$ cat config.mk
export PLATFORM = ihp-sg13g2
export DESIGN_NAME = reset_gen_flat
export DESIGN_NICKNAME = d
export VERILOG_FILES = /design/src/rtl/reset_gen_if.sv /design/src/rtl/reset_gen.sv /design/src/flat_wrapper.sv
export SDC_FILE = /design/constraint.sdc
export NUM_CORES = 1
export LEC_CHECK = 0
export ABC_AREA = 1
export BUFFER_PORTS_ARGS = -buffer_cell sg13g2_buf_2
export CAP_MARGIN = 20
export CELL_PAD_IN_SITES_DETAIL_PLACEMENT = 1
export CELL_PAD_IN_SITES_GLOBAL_PLACEMENT = 2
export CORE_MARGIN = 22
export CORE_UTILIZATION = 27
export CTS_CLUSTER_DIAMETER = 120
export DETAILED_ROUTE_END_ITERATION = 7
export PLACE_DENSITY = 0.58
export SYNTH_ARGS = -nofsm -noshare
export SYNTH_HDL_FRONTEND = slang
export SYNTH_SLANG_ARGS = --single-unit
$ cat constraint.sdc
create_clock -name CLK -period 2.82 [get_ports CLK]
set_clock_uncertainty 0.05 [all_clocks]
set_input_delay 0.282 -clock CLK [delete_from_list [all_inputs] [get_ports CLK]]
set_output_delay 0.282 -clock CLK [all_outputs]
set_load 0.05 [all_outputs]
$ cat src/rtl/reset_gen_if.sv
// PLL-facing signals of the board reset sequencer: lock flag in, active-low resets out.
interface reset_gen_if;
  logic PllLocked;
  logic PllRESETn;
  logic FgRESETn;

  modport master (output PllLocked, input PllRESETn, input FgRESETn);
  modport slave  (input PllLocked, output PllRESETn, output FgRESETn);
endinterface

$ cat src/rtl/reset_gen.sv
// Board-level reset sequencer: holds the PLL in reset, qualifies a stable lock, then
// releases the function-generator reset; recovers from lock loss and lock timeout.
module reset_gen #(
  parameter int PLL_RST_CYCLES     = 16,
  parameter int LOCK_STABLE_CYCLES = 32,
  parameter int FG_DELAY_CYCLES    = 64,
  parameter int LOCK_TIMEOUT       = 4096,
  parameter int CNT_W              = 16
) (
  input  logic        CLK,
  input  logic        ExtRESET,
  reset_gen_if.slave  pll
);

  typedef enum logic [2:0] {
    RST_PLL   = 3'd0,
    WAIT_LOCK = 3'd1,
    STABLE    = 3'd2,
    DELAY     = 3'd3,
    RUN       = 3'd4
  } state_t;

  localparam logic [CNT_W-1:0] PLL_LAST = CNT_W'(PLL_RST_CYCLES - 1);
  localparam logic [CNT_W-1:0] TMO_LAST = CNT_W'(LOCK_TIMEOUT - 1);
  localparam logic [CNT_W-1:0] STB_LAST = CNT_W'(LOCK_STABLE_CYCLES - 1);
  localparam logic [CNT_W-1:0] DLY_LAST = CNT_W'(FG_DELAY_CYCLES - 1);

  logic [1:0]       rst_sync;
  logic             rst_i;
  logic [1:0]       lock_sync;
  logic             lock_s;
  state_t           state, state_nxt;
  logic [CNT_W-1:0] cnt, cnt_nxt;
  logic             pll_rstn_q;
  logic             fg_rstn_q;

  // Reset synchronizer: asserts with ExtRESET, releases on the 2nd CLK rise after it falls.
  always_ff @(posedge CLK or posedge ExtRESET) begin
    if (ExtRESET) rst_sync <= 2'b00;
    else          rst_sync <= {rst_sync[0], 1'b1};
  end

  assign rst_i = ~rst_sync[1];

  // Lock synchronizer stage
  always_ff @(posedge CLK or posedge rst_i) begin
    if (rst_i) lock_sync <= 2'b00;
    else       lock_sync <= {lock_sync[0], pll.PllLocked};
  end

  assign lock_s = lock_sync[1];

  // Sequencer state stage; outputs are decoded from the next state so they leave flops.
  always_ff @(posedge CLK or posedge rst_i) begin
    if (rst_i) begin
      state      <= RST_PLL;
      cnt        <= '0;
      pll_rstn_q <= 1'b0;
      fg_rstn_q  <= 1'b0;
    end else begin
      state      <= state_nxt;
      cnt        <= cnt_nxt;
      pll_rstn_q <= (state_nxt != RST_PLL);
      fg_rstn_q  <= (state_nxt == RUN);
    end
  end

  always_comb begin
    state_nxt = state;
    cnt_nxt   = cnt + CNT_W'(1);
    case (state)
      RST_PLL: begin
        if (cnt == PLL_LAST) begin
          state_nxt = WAIT_LOCK;
          cnt_nxt   = '0;
        end
      end
      WAIT_LOCK: begin
        if (lock_s) begin
          state_nxt = STABLE;
          cnt_nxt   = '0;
        end else if (cnt == TMO_LAST) begin
          state_nxt = RST_PLL;
          cnt_nxt   = '0;
        end
      end
      STABLE: begin
        if (!lock_s) begin
          state_nxt = WAIT_LOCK;
          cnt_nxt   = '0;
        end else if (cnt == STB_LAST) begin
          state_nxt = DELAY;
          cnt_nxt   = '0;
        end
      end
      DELAY: begin
        if (!lock_s) begin
          state_nxt = WAIT_LOCK;
          cnt_nxt   = '0;
        end else if (cnt == DLY_LAST) begin
          state_nxt = RUN;
          cnt_nxt   = '0;
        end
      end
      RUN: begin
        cnt_nxt = '0;
        if (!lock_s) state_nxt = WAIT_LOCK;
      end
      default: begin
        state_nxt = RST_PLL;
        cnt_nxt   = '0;
      end
    endcase
  end

  assign pll.PllRESETn = pll_rstn_q;
  assign pll.FgRESETn  = fg_rstn_q;

endmodule

$ cat src/flat_wrapper.sv
// flat-port wrapper written by rule: the top's interface ports become plain ports
module reset_gen_flat 
#(
  parameter int PLL_RST_CYCLES     = 16,
  parameter int LOCK_STABLE_CYCLES = 32,
  parameter int FG_DELAY_CYCLES    = 64,
  parameter int LOCK_TIMEOUT       = 4096,
  parameter int CNT_W              = 16
)
  (CLK, ExtRESET, pll_PllLocked, pll_PllRESETn, pll_FgRESETn);
  reset_gen_if pll_i ();
  input  logic CLK;
  input  logic ExtRESET;
  input wire logic [$bits(pll_i.PllLocked)-1:0] pll_PllLocked;
  output wire logic [$bits(pll_i.PllRESETn)-1:0] pll_PllRESETn;
  output wire logic [$bits(pll_i.FgRESETn)-1:0] pll_FgRESETn;
  assign pll_i.PllLocked = pll_PllLocked;
  assign pll_PllRESETn = pll_i.PllRESETn;
  assign pll_FgRESETn = pll_i.FgRESETn;
  reset_gen #(.PLL_RST_CYCLES(PLL_RST_CYCLES), .LOCK_STABLE_CYCLES(LOCK_STABLE_CYCLES), .FG_DELAY_CYCLES(FG_DELAY_CYCLES), .LOCK_TIMEOUT(LOCK_TIMEOUT), .CNT_W(CNT_W)) u_core (.CLK(CLK), .ExtRESET(ExtRESET), .pll(pll_i));
endmodule
Yosys cells after proc, flatten, opt, wreduce, memory -nomap -nowiden
Index checks and enable logic that the tools add are counted.
{"block": "classes", "n_reduce_logical": 2, "n_eq_ne": 9, "n_addsub": 1, "mux": 17}
{"op": "16-bit two-way mux", "count": 7}
{"op": "16-bit one-hot mux with 4 select lines", "count": 1}
{"op": "3-bit two-way mux", "count": 8}
{"op": "16-bit by 1-bit adder with 16-bit output, second input constant", "count": 1}
{"op": "16-bit by 12-bit equality test with 1-bit output, second input constant", "count": 1}
{"op": "16-bit by 4-bit equality test with 1-bit output, second input constant", "count": 1}
{"op": "16-bit by 5-bit equality test with 1-bit output, second input constant", "count": 1}
{"op": "16-bit by 6-bit equality test with 1-bit output, second input constant", "count": 1}
{"op": "3-bit one-hot mux with 5 select lines", "count": 1}
{"op": "3-bit by 2-bit equality test with 1-bit output, second input constant", "count": 2}
{"op": "3-bit equality test, second input constant", "count": 2}
{"op": "3-bit by 1-bit equality test with 1-bit output, second input constant", "count": 1}
{"op": "3-bit zero test", "count": 1}
{"op": "3-bit nonzero test", "count": 1}
{"block": "totals", "reg_bits": 25, "input_bits": 3}

Longest topological paths before layout
Gate-level depths: netlist of the first run.
{"block": "logic_depth", "ltp_word": 5, "mapped_depth": 10}

Worst setup path after synthesis of the first run
OpenSTA, ideal clock, no wires.
{"block": "synth_path", "path_kind": "reg2reg", "from": "reg u_core.cnt[2]", "to": "reg u_core.cnt[15]", "t_required_ps": 2651, "path_stages_with_launch": 10, "slack_ps": 1368, "setup_ps": 119, "arrival_time_ps": 1283, "cell_sequence": "dfrbpq_1 > inv_8 > nor3_2 > nand4_1 > nor3_2 > nand4_1 > nor3_2 > nand2_2 > nand2b_2 > nor2b_2"}
{"block": "synth_via", "elab_chain_len": 4, "elab_cells_between_ends": 13}
{"item": "start, declared", "line_no": "reset_gen.sv:33", "rtl": "logic [CNT_W-1:0] cnt, cnt_nxt;"}
{"item": "start signal, assigned", "line_no": "reset_gen.sv:62", "rtl": "cnt <= cnt_nxt;"}
{"item": "16-bit by 1-bit adder with 16-bit output (tied with other cells)", "line_no": "reset_gen.sv:70", "rtl": "cnt_nxt = cnt + CNT_W'(1);"}
{"item": "16-bit two-way mux, on equally long branches", "line_no": "reset_gen.sv:100, reset_gen.sv:91, reset_gen.sv:82"}
{"item": "16-bit two-way mux, on equally long branches", "line_no": "reset_gen.sv:97, reset_gen.sv:79, reset_gen.sv:88"}
{"item": "16-bit one-hot mux with 4 select lines (*)", "line_no": "reset_gen.sv:71", "rtl": "case (state)"}
{"item": "via u_core.cnt_nxt[15]", "line_no": "reset_gen.sv:33"}
Mark *: on every way through the listed nets, which the timed path passes. The rest lies on a longest branch.

Worst setup path in the final report of the first run
Ends and elaborated chain as after synthesis.

==> results.md, run 1 <==
* FF-to-FF path depth at 9
* Syn. warnings at 1
* Power, Total at 842 uW
* Startpoint Class: register
* Total Wirelength at 3.12 mm
* Core box area at 7220 sq um
* DR vias/cell at 6.17
* First-pass GRT wire length at 5.36 mm
* Final min period at 1.72 ns
* Reg2reg setup slack at 1.10 ns
* Inserted Clock Buffers at 5
* Multi-input logic area at 724 sq um
* Fillers at 539
* CTS H-Tree Depth at 2
* Register area share after synthesis at 57.4%
* Status: completed
* Crit Path Max Fanout at 5
* Post-CTS sizing at 0
* Drt first pass iters at 4
* Fmax at 581 MHz
* Setup bufs post-CTS at 0
* IO buf count at 4
* Slew Limit Fails at 0
* Num rows at 22
* Syn Inst Count at 127
* Syn Nets at 130
* Via count at 852
* #FFs+latches synth at 24
* Max-fanout violation count at 0
* DRT iter0 DRCs at 17
* Largest net degree at the start of global routing at 9
* Post-synth cell types at 22
* Initial Utilization at 28.3%
* Clock sink total at 24
* Period utilization at 61.0%
* Drt wl/cell at 22.6 microns
* Total grt overflow at 0
* Final setup margin at 1.10 ns
* Worst EP required at 2.84 ns
* Top cells by count, synth: 25 x nor2_1, 24 x dfrbpq_1, 21 x inv_1
* Reg-to-reg endpoint: u_core.cnt[15]
* # Taps at 0
* Top-count cell post-synth: nor2_1
* Share of cells above drive strength 1 at 12.3%
* Worst slack, placed at 1.11 ns
* Avg Inst Size Synth at 16.1 sq um
* Cell types occupying the most area after synthesis: dfrbpq_1 57%, nor2_1 8.9%, inv_1 5.6%
* Gp weighted congestion at 0.461
* RSZ-0062 raised after global routing: false
* Reg2reg start: u_core.cnt[2]
* Crit end category: register
* Final hold vios at 0
* Max IR drop VDD at 1.21 mV
* Pwr dens at 388 nW/um^2
* Diodes inserted at 0
* Worst setup path end: u_core.cnt[15]
* Pleak at 309 nW
* Actual slew at the worst max-slew pin at 0.284 ns
* Post-layout util at 30.0%
* Nets at 143
* Vias in the first global route at 939
* Die area at 17200 sq um
* CP Class: reg -> reg
* Max-Cap Viols at 0
* Cell accounting for the most synthesized area: dfrbpq_1
* Min-delay worst type: in -> reg
* CTS tree: built
* Die width at 131 microns
* Cts hold-fix bufs at 0
* FF/Latch Area at 1180 sq um
* Synthesis-to-layout area growth at 6.03%
* Share of the synthesized area in the top cell type at 57.4%
* # DRC at 0
* Main synth FF type: dfrbpq_1
* Final setup TNS at 0 ns
* Clk Tree Root Cell: buf_4
* Rel. slew slack at 88.7%
* Antenna Nets Post-Route at 0
* Ports at 5
* Worst skew pair latency at 0.19 ns
* Crit path launch: u_core.cnt[2]
* CTS clk-pin slew, worst paths at 0.05 ns
* Die Y at 131 microns
* Hpwl dp at 2.45 mm
* Netlist Area Pre-Place at 2050 sq um
* Total track usage at 2.80%
* Setup violations, final at 0
* Initial antenna violation count at 0
* Data arrival time of the worst path at 1.74 ns
* Clock buffer depth at 2
==> logic make-up after synthesis <==
logic type                share of synthesized area (%)
xor gates and xnor gates                           1.42
and+or+nand+nor                                    29.0
other                                             0.355
DFF                                                57.4
AOI/OAI and AO/OA                                  4.96
buffers and inverters                              6.83
==> critical path, cell delays in order, from the launching register on <==
cell and delay [ns]:
dfrbpq_1 0.24, inv_8 0.04, nor3_2 0.16, nand4_1 0.22, nor3_2 0.17, nand4_1 0.29
nor3_2 0.22, nand2_2 0.09, nand2b_2 0.04, nor2b_2 0.09
==> registers in the layout (all words and copies together), names as in the netlist <==
| signal | flops |
|---|---|
| u_core.state | 3 |
| u_core.cnt | 16 |
| u_core.pll.PllRESETn | 1 |
| u_core.rst_sync | 2 |
| u_core.lock_sync | 2 |
==> per-layer routing <==
layer   wire length (microns)  share of wire (%)  track usage, %  vias up
Metal3                   1380                 44            4.25        2
Metal4                     21               0.67               0        0
Metal5                      0                  0               0        -
Metal1                      -                  -               -      450
Metal2                   1710                 55            7.31      400
==> power breakdown <==
group	internal [mW]	switching (mW)
clock network	0.0654	0.0720
logic	0.0503	0.0980
registers	0.530	0.0253
==> layout make-up <==
class	count	share of cell area (%)
clock buffer	5	3.34
inverter	22	6.10
multi-input combinational	79	33.4
sequential	24	54.2
tie	1	0.334
timing repair buffer	7	2.68
==> through the flow <==
stage          std cells  cell area (sq um)  hold WS, ns
2_1_floorplan        127               2050        0.134
3_3_place_gp         133               2100        0.137
3_5_place_dp         133               2100        0.136
4_1_cts              138               2170        0.121
5_1_grt              138               2170        0.108
6_report             138               2170        0.129
==> layout by cell type, fill, tap and decap left out, drive strengths merged, types with 5 or more instances in the layout <==
cell type / n
nor2: 25
nor3: 15
a21oi: 5
o21ai: 5
inv: 22
dfrbpq: 24
nand2: 8
buf: 12
==> worst min-delay path by stage <==
stage	depth (start not counted)	start	slack (ns)	endpoint
floorplan	0	u_core.lock_sync[0]	0.13	u_core.lock_sync[1]
global placement	0	u_core.lock_sync[0]	0.14	u_core.lock_sync[1]
detailed placement	0	u_core.lock_sync[0]	0.14	u_core.lock_sync[1]
CTS	1	pll_PllLocked	0.12	u_core.lock_sync[0]
global route	1	pll_PllLocked	0.11	u_core.lock_sync[0]
finish	1	pll_PllLocked	0.13	u_core.lock_sync[0]
Power figures use the tool's default switching activity.
==> run 2: changes to the inputs <==
--- a/config.mk
+++ b/config.mk
@@ -14,7 +14,7 @@
 export CORE_UTILIZATION = 27
 export CTS_CLUSTER_DIAMETER = 120
 export DETAILED_ROUTE_END_ITERATION = 7
-export PLACE_DENSITY = 0.58
+export PLACE_DENSITY = 0.6
 export SYNTH_ARGS = -nofsm -noshare
 export SYNTH_HDL_FRONTEND = slang
 export SYNTH_SLANG_ARGS = --single-unit
==> constraint.sdc (replaced) <==
create_clock -name CLK -period 1.5 [get_ports CLK]
set_clock_uncertainty 0.05 [all_clocks]
set_input_delay 0.15 -clock CLK [delete_from_list [all_inputs] [get_ports CLK]]
set_output_delay 0.15 -clock CLK [all_outputs]
set_load 0.05 [all_outputs]
==> results.md, run 2 (synthesis results as in run 1) <==
* Period utilization at 95.2%
* Power, Total at 1.60 mW
* CTS clk-pin slew, worst paths at 0.05 ns
* Post-layout util at 31.8%
* Nets at 156
* Drt wl/cell at 21.2 microns
* Rel. slew slack at 90.6%
* Total Wirelength at 3.20 mm
* Crit Path Max Fanout at 4
* Vias in the first global route at 952
* RSZ-0062 raised after global routing: true
* Core box area at 7220 sq um
* Fillers at 525
* First-pass GRT wire length at 5.39 mm
* Leading cell types in the layout, fill and taps excluded: 25 x nor2_1, 21 x inv_1, 21 x dfrbpq_1
* Drt first pass iters at 3
* # Taps at 0
* Ports at 5
* Post-Layout Cell Count at 151
* Data arrival time of the worst path at 1.45 ns
* CP Class: reg -> reg
* Hpwl dp at 2.49 mm
* Worst skew pair latency at 0.19 ns
* Worst EP required at 1.52 ns
* Total track usage at 2.79%
* Slew Limit Fails at 0
* Final instance area at 2300 sq um
* Initial antenna violation count at 0
* Via count at 885
* Gp weighted congestion at 0.453
* Biggest register: u_core.cnt
* Startpoint Class: register
* IO buf count at 4
* Total grt overflow at 0
* Min-delay worst type: in -> async
* Max reg flops at 16
* Placed Cells at 139
* Crit end category: register
* Max-Cap Viols at 0
* DRT iter0 DRCs at 21
* Final min period at 1.43 ns
* Initial Utilization at 28.3%
* Max IR drop VDD at 7.56 mV
* Die width at 131 microns
* Clock sink total at 24
* Clock buffer depth at 2
* Pleak at 303 nW
* Status: completed
* Most common cell after layout, fill and taps aside: nor2_1
* Final hold vios at 0
* DR vias/cell at 5.86
* Synthesis-to-layout area growth at 12.3%
* Die Y at 131 microns
* Inserted Clock Buffers at 5
* Area after DPL at 2140 sq um
* Fmax at 700 MHz
* Clk Tree Root Cell: buf_4
* Setup violations, final at 0
* CTS tree: built
* Pwr dens at 698 nW/um^2
* Die area at 17200 sq um
* Reg2reg setup slack at 0.07 ns
* Max-fanout violation count at 0
* # DRC at 0
* Actual slew at the worst max-slew pin at 0.235 ns
* Largest net degree at the start of global routing at 9
* Regs by FF count: u_core.cnt: 16 flops, u_core.state: 3 flops
* Num rows at 22
* Share of cells above drive strength 1 at 15.2%
* CTS H-Tree Depth at 2
* Antenna Nets Post-Route at 0
* Diodes inserted at 0
run 2: timing repair:
action                     4_1_cts  5_1_grt
pin swaps                        2        6
hold endpoints to repair         1        0
gates resized for setup          0        5
setup buffers                    2        4
setup endpoints to repair        4        7
hold buffers                     1        0
run 2: path summary, 6_finish.rpt:
check | end | depth (start not counted) | from
worst max-delay path | u_core.cnt[15] | 10 | u_core.cnt[0]
worst min-delay path | u_core.rst_sync[1] | 2 | ExtRESET
worst max register to register | u_core.cnt[15] | 10 | u_core.cnt[0]
worst min register to register | u_core.lock_sync[1] | 0 | u_core.lock_sync[0]
max in group asynchronous | u_core.cnt[14] | 1 | u_core.rst_sync[1]
min in group CLK | u_core.lock_sync[1] | 0 | u_core.lock_sync[0]
run 2: metal layers:
metal | track usage (%) | wire (microns)
Metal2 | 6.77 | 1760
Metal3 | 4.64 | 1420
Metal4 | 0 | 24
Metal5 | 0 | 0
run 2: through the flow:
step / setup TNS, ns / worst slack, ns / hold WS (ns)
global route: -0.209 / -0.0876 / 0.122
CTS: 0 / 0.0252 / 0.118
floorplan: 0 / 0.0483 / 0.132
detailed placement: -0.0192 / -0.0192 / 0.135
finish: 0 / 0.0717 / 0.124
global placement: 0 / 0.0802 / 0.134
run 2: final cells by class:
| cell class | instances | area, sq um | share of cell area [%] |
|---|---|---|---|
| Tie cell | 1 | 7.26 | 0.316 |
| Clock buffer | 5 | 72.6 | 3.16 |
| Multi-Input combinational cell | 79 | 742 | 32.3 |
| Inverter | 22 | 132 | 5.76 |
| Sequential cell | 24 | 1180 | 51.4 |
| Timing Repair Buffer | 20 | 163 | 7.10 |
run 2: power breakdown:
part	switching (mW)	internal [mW]
Sequential	0.0463	1.00
Clock	0.135	0.123
Combinational	0.191	0.105
run 2: worst max-delay path, cell delays in order (launching register included):
cell	delay [ns]
dfrbpq_2	0.20
nand2_2	0.06
nor3_2	0.12
nand4_1	0.16
nor3_2	0.14
nand4_1	0.10
buf_2	0.11
nor3_2	0.15
nand2_2	0.09
nand2b_2	0.03
nor2b_2	0.09
==> run 3: changes to the inputs <==
--- a/config.mk
+++ b/config.mk
@@ -14,7 +14,7 @@
 export CORE_UTILIZATION = 27
 export CTS_CLUSTER_DIAMETER = 120
 export DETAILED_ROUTE_END_ITERATION = 7
-export PLACE_DENSITY = 0.6
+export PLACE_DENSITY_LB_ADDON = 0.12
 export SYNTH_ARGS = -nofsm -noshare
 export SYNTH_HDL_FRONTEND = slang
 export SYNTH_SLANG_ARGS = --single-unit
==> results.md, run 3 (synthesis results as in run 1) <==
* Die width at 131 microns
* CTS H-Tree Depth at 2
* Clock sink total at 24
* Vias in the first global route at 937
* Crit Path Max Fanout at 4
* Num rows at 22
* Total Wirelength at 3.32 mm
* Regs by FF count: u_core.cnt: 16 flops, u_core.state: 3 flops
* Final min period at 1.42 ns
* Crit end category: register
* Inserted Clock Buffers at 5
* Worst EP required at 1.52 ns
* IO buf count at 4
* Via count at 850
* Max reg flops at 16
* # Taps at 0
* Drt first pass iters at 2
* Most common cell after layout, fill and taps aside: nor2_1
* Data arrival time of the worst path at 1.45 ns
* Sequential power share at 65.4%
* CTS tree: built
* Sw Share at 23.6%
* Total grt overflow at 0
* Slowest cell on the critical path: dfrbpq_1
* Crit-path cells: nand2_2 > nor3_2 > nand4_1 > nor3_2 > nand4_1 > buf_2 > nor3_2 > nand2_2 > nand2b_2 > nor2b_2
* Pwr dens at 701 nW/um^2
* Delay-heaviest family, CP: simple AND/OR/NAND/NOR gates
* Final setup TNS at 0 ns
* Crit path largest cell delay at 0.21 ns
* Clk Tree Root Cell: buf_4
* Largest net degree at the start of global routing at 9
* Clock buffer depth at 2
* Core box area at 7220 sq um
* DRT iter0 DRCs at 21
* Gp weighted congestion at 0.461
* Diodes inserted at 0
* Min-delay worst type: in -> async
* Setup violations, final at 0
* Actual slew at the worst max-slew pin at 0.234 ns
* DR vias/cell at 5.67
* Max IR drop VDD at 2.17 mV
* Int Pwr at 1.22 mW
* Period utilization at 94.9%
* WHS at 0.126 ns
* Ports at 5
* CP Class: reg -> reg
* First-pass GRT wire length at 5.66 mm
* Final hold vios at 0
* WP buf/inv at 1
* Rel. slew slack at 90.7%
* Initial Utilization at 28.3%
* Synthesis-to-layout area growth at 11.4%
* Cell mode on critical path: nor3_2
* Nets at 155
* Pleak at 300 nW
* Hpwl dp at 2.65 mm
* Total track usage at 2.96%
* Worst skew pair latency at 0.19 ns
* Clk network pwr share at 16.3%
* Initial antenna violation count at 0
* Antenna Nets Post-Route at 0
* Die area at 17200 sq um
* Max-fanout violation count at 0
* # DRC at 0
* Max-Cap Viols at 0
* Status: completed
* Comb power frac at 18.3%
* CTS clk-pin slew, worst paths at 0.05 ns
* RSZ-0062 raised after global routing: true
* Fmax at 703 MHz
* Leading cell types in the layout, fill and taps excluded: 25 x nor2_1, 23 x dfrbpq_1, 21 x inv_1
* Slew Limit Fails at 0
* Share of cells above drive strength 1 at 13.3%
* Biggest register: u_core.cnt
* Sw power at 377 uW
* Drt wl/cell at 22.1 microns
* Die Y at 131 microns
* Startpoint Class: register
==> run 3: cell count changes in the layout (fill, tap and decap cells not counted) <==
cell and change:
dfrbpq_1 +2, nor3_2 -1, dfrbpq_2 -2, buf_1 -1, nor3_1 +1
==> run 3: layout make-up <==
type / count / area [sq um]
Timing Repair Buffer: 19 / 156
Fill cell: 541 / 4940
Multi-Input combinational cell: 79 / 735
Inverter: 22 / 132
Tie cell: 1 / 7.26
Clock buffer: 5 / 72.6
Sequential cell: 24 / 1180
==> run 3: metal layers <==
metal	routed length [microns]	part of all wire (%)	GRT usage [%]
Metal4	0	0	0
Metal5	0	0	0
Metal3	1390	42	4.48
Metal2	1930	58	7.77
==> run 3: worst paths after layout <==
path	from	endpoint	slack (ns)	cells after the start
max in group asynchronous	u_core.rst_sync[1]	u_core.lock_sync[1]	0.79	1
setup / recovery	u_core.cnt[0]	u_core.cnt[15]	0.08	10
hold reg to reg	u_core.rst_sync[0]	u_core.rst_sync[1]	0.15	0
min in group CLK	u_core.rst_sync[0]	u_core.rst_sync[1]	0.15	0
setup reg to reg	u_core.cnt[0]	u_core.cnt[15]	0.08	10
hold / removal	ExtRESET	u_core.rst_sync[0]	0.13	2
==> run 3: timing repair <==
| action | CTS | global route |
|---|---|---|
| endpoints found under the setup margin | 1 | 6 |
| pin swaps | 1 | 1 |
| gates resized for setup | 0 | 2 |
| setup buffers | 1 | 1 |
| endpoints found under the hold margin | 1 | 0 |
| hold buffers | 1 | 0 |
==> run 3: stage by stage <==
step / worst slack [ns] / util (%) / instance area (sq um) / power (mW) / instances
after detailed placement: -0.0115 / 29.9 / 2160 / 1.35 / 142
final: 0.0769 / 31.6 / 2280 / 1.60 / 150
after CTS: 0.000148 / 31.3 / 2260 / 1.62 / 149
after global routing: -0.0159 / 31.6 / 2280 / 1.69 / 150
after floorplan: 0.0483 / - / 2050 / 1.26 / 127
after global placement: 0.0698 / 29.9 / 2160 / 1.35 / 142
==> run 3: power by group through the flow <==
stage / logic [mW] / clock network [mW] / registers [mW]
final: 0.293 / 0.260 / 1.04
after global routing: 0.341 / 0.295 / 1.05
after CTS: 0.304 / 0.271 / 1.04
after detailed placement: 0.299 / 0 / 1.06
after global placement: 0.294 / 0 / 1.05
after floorplan: 0.194 / 0 / 1.06
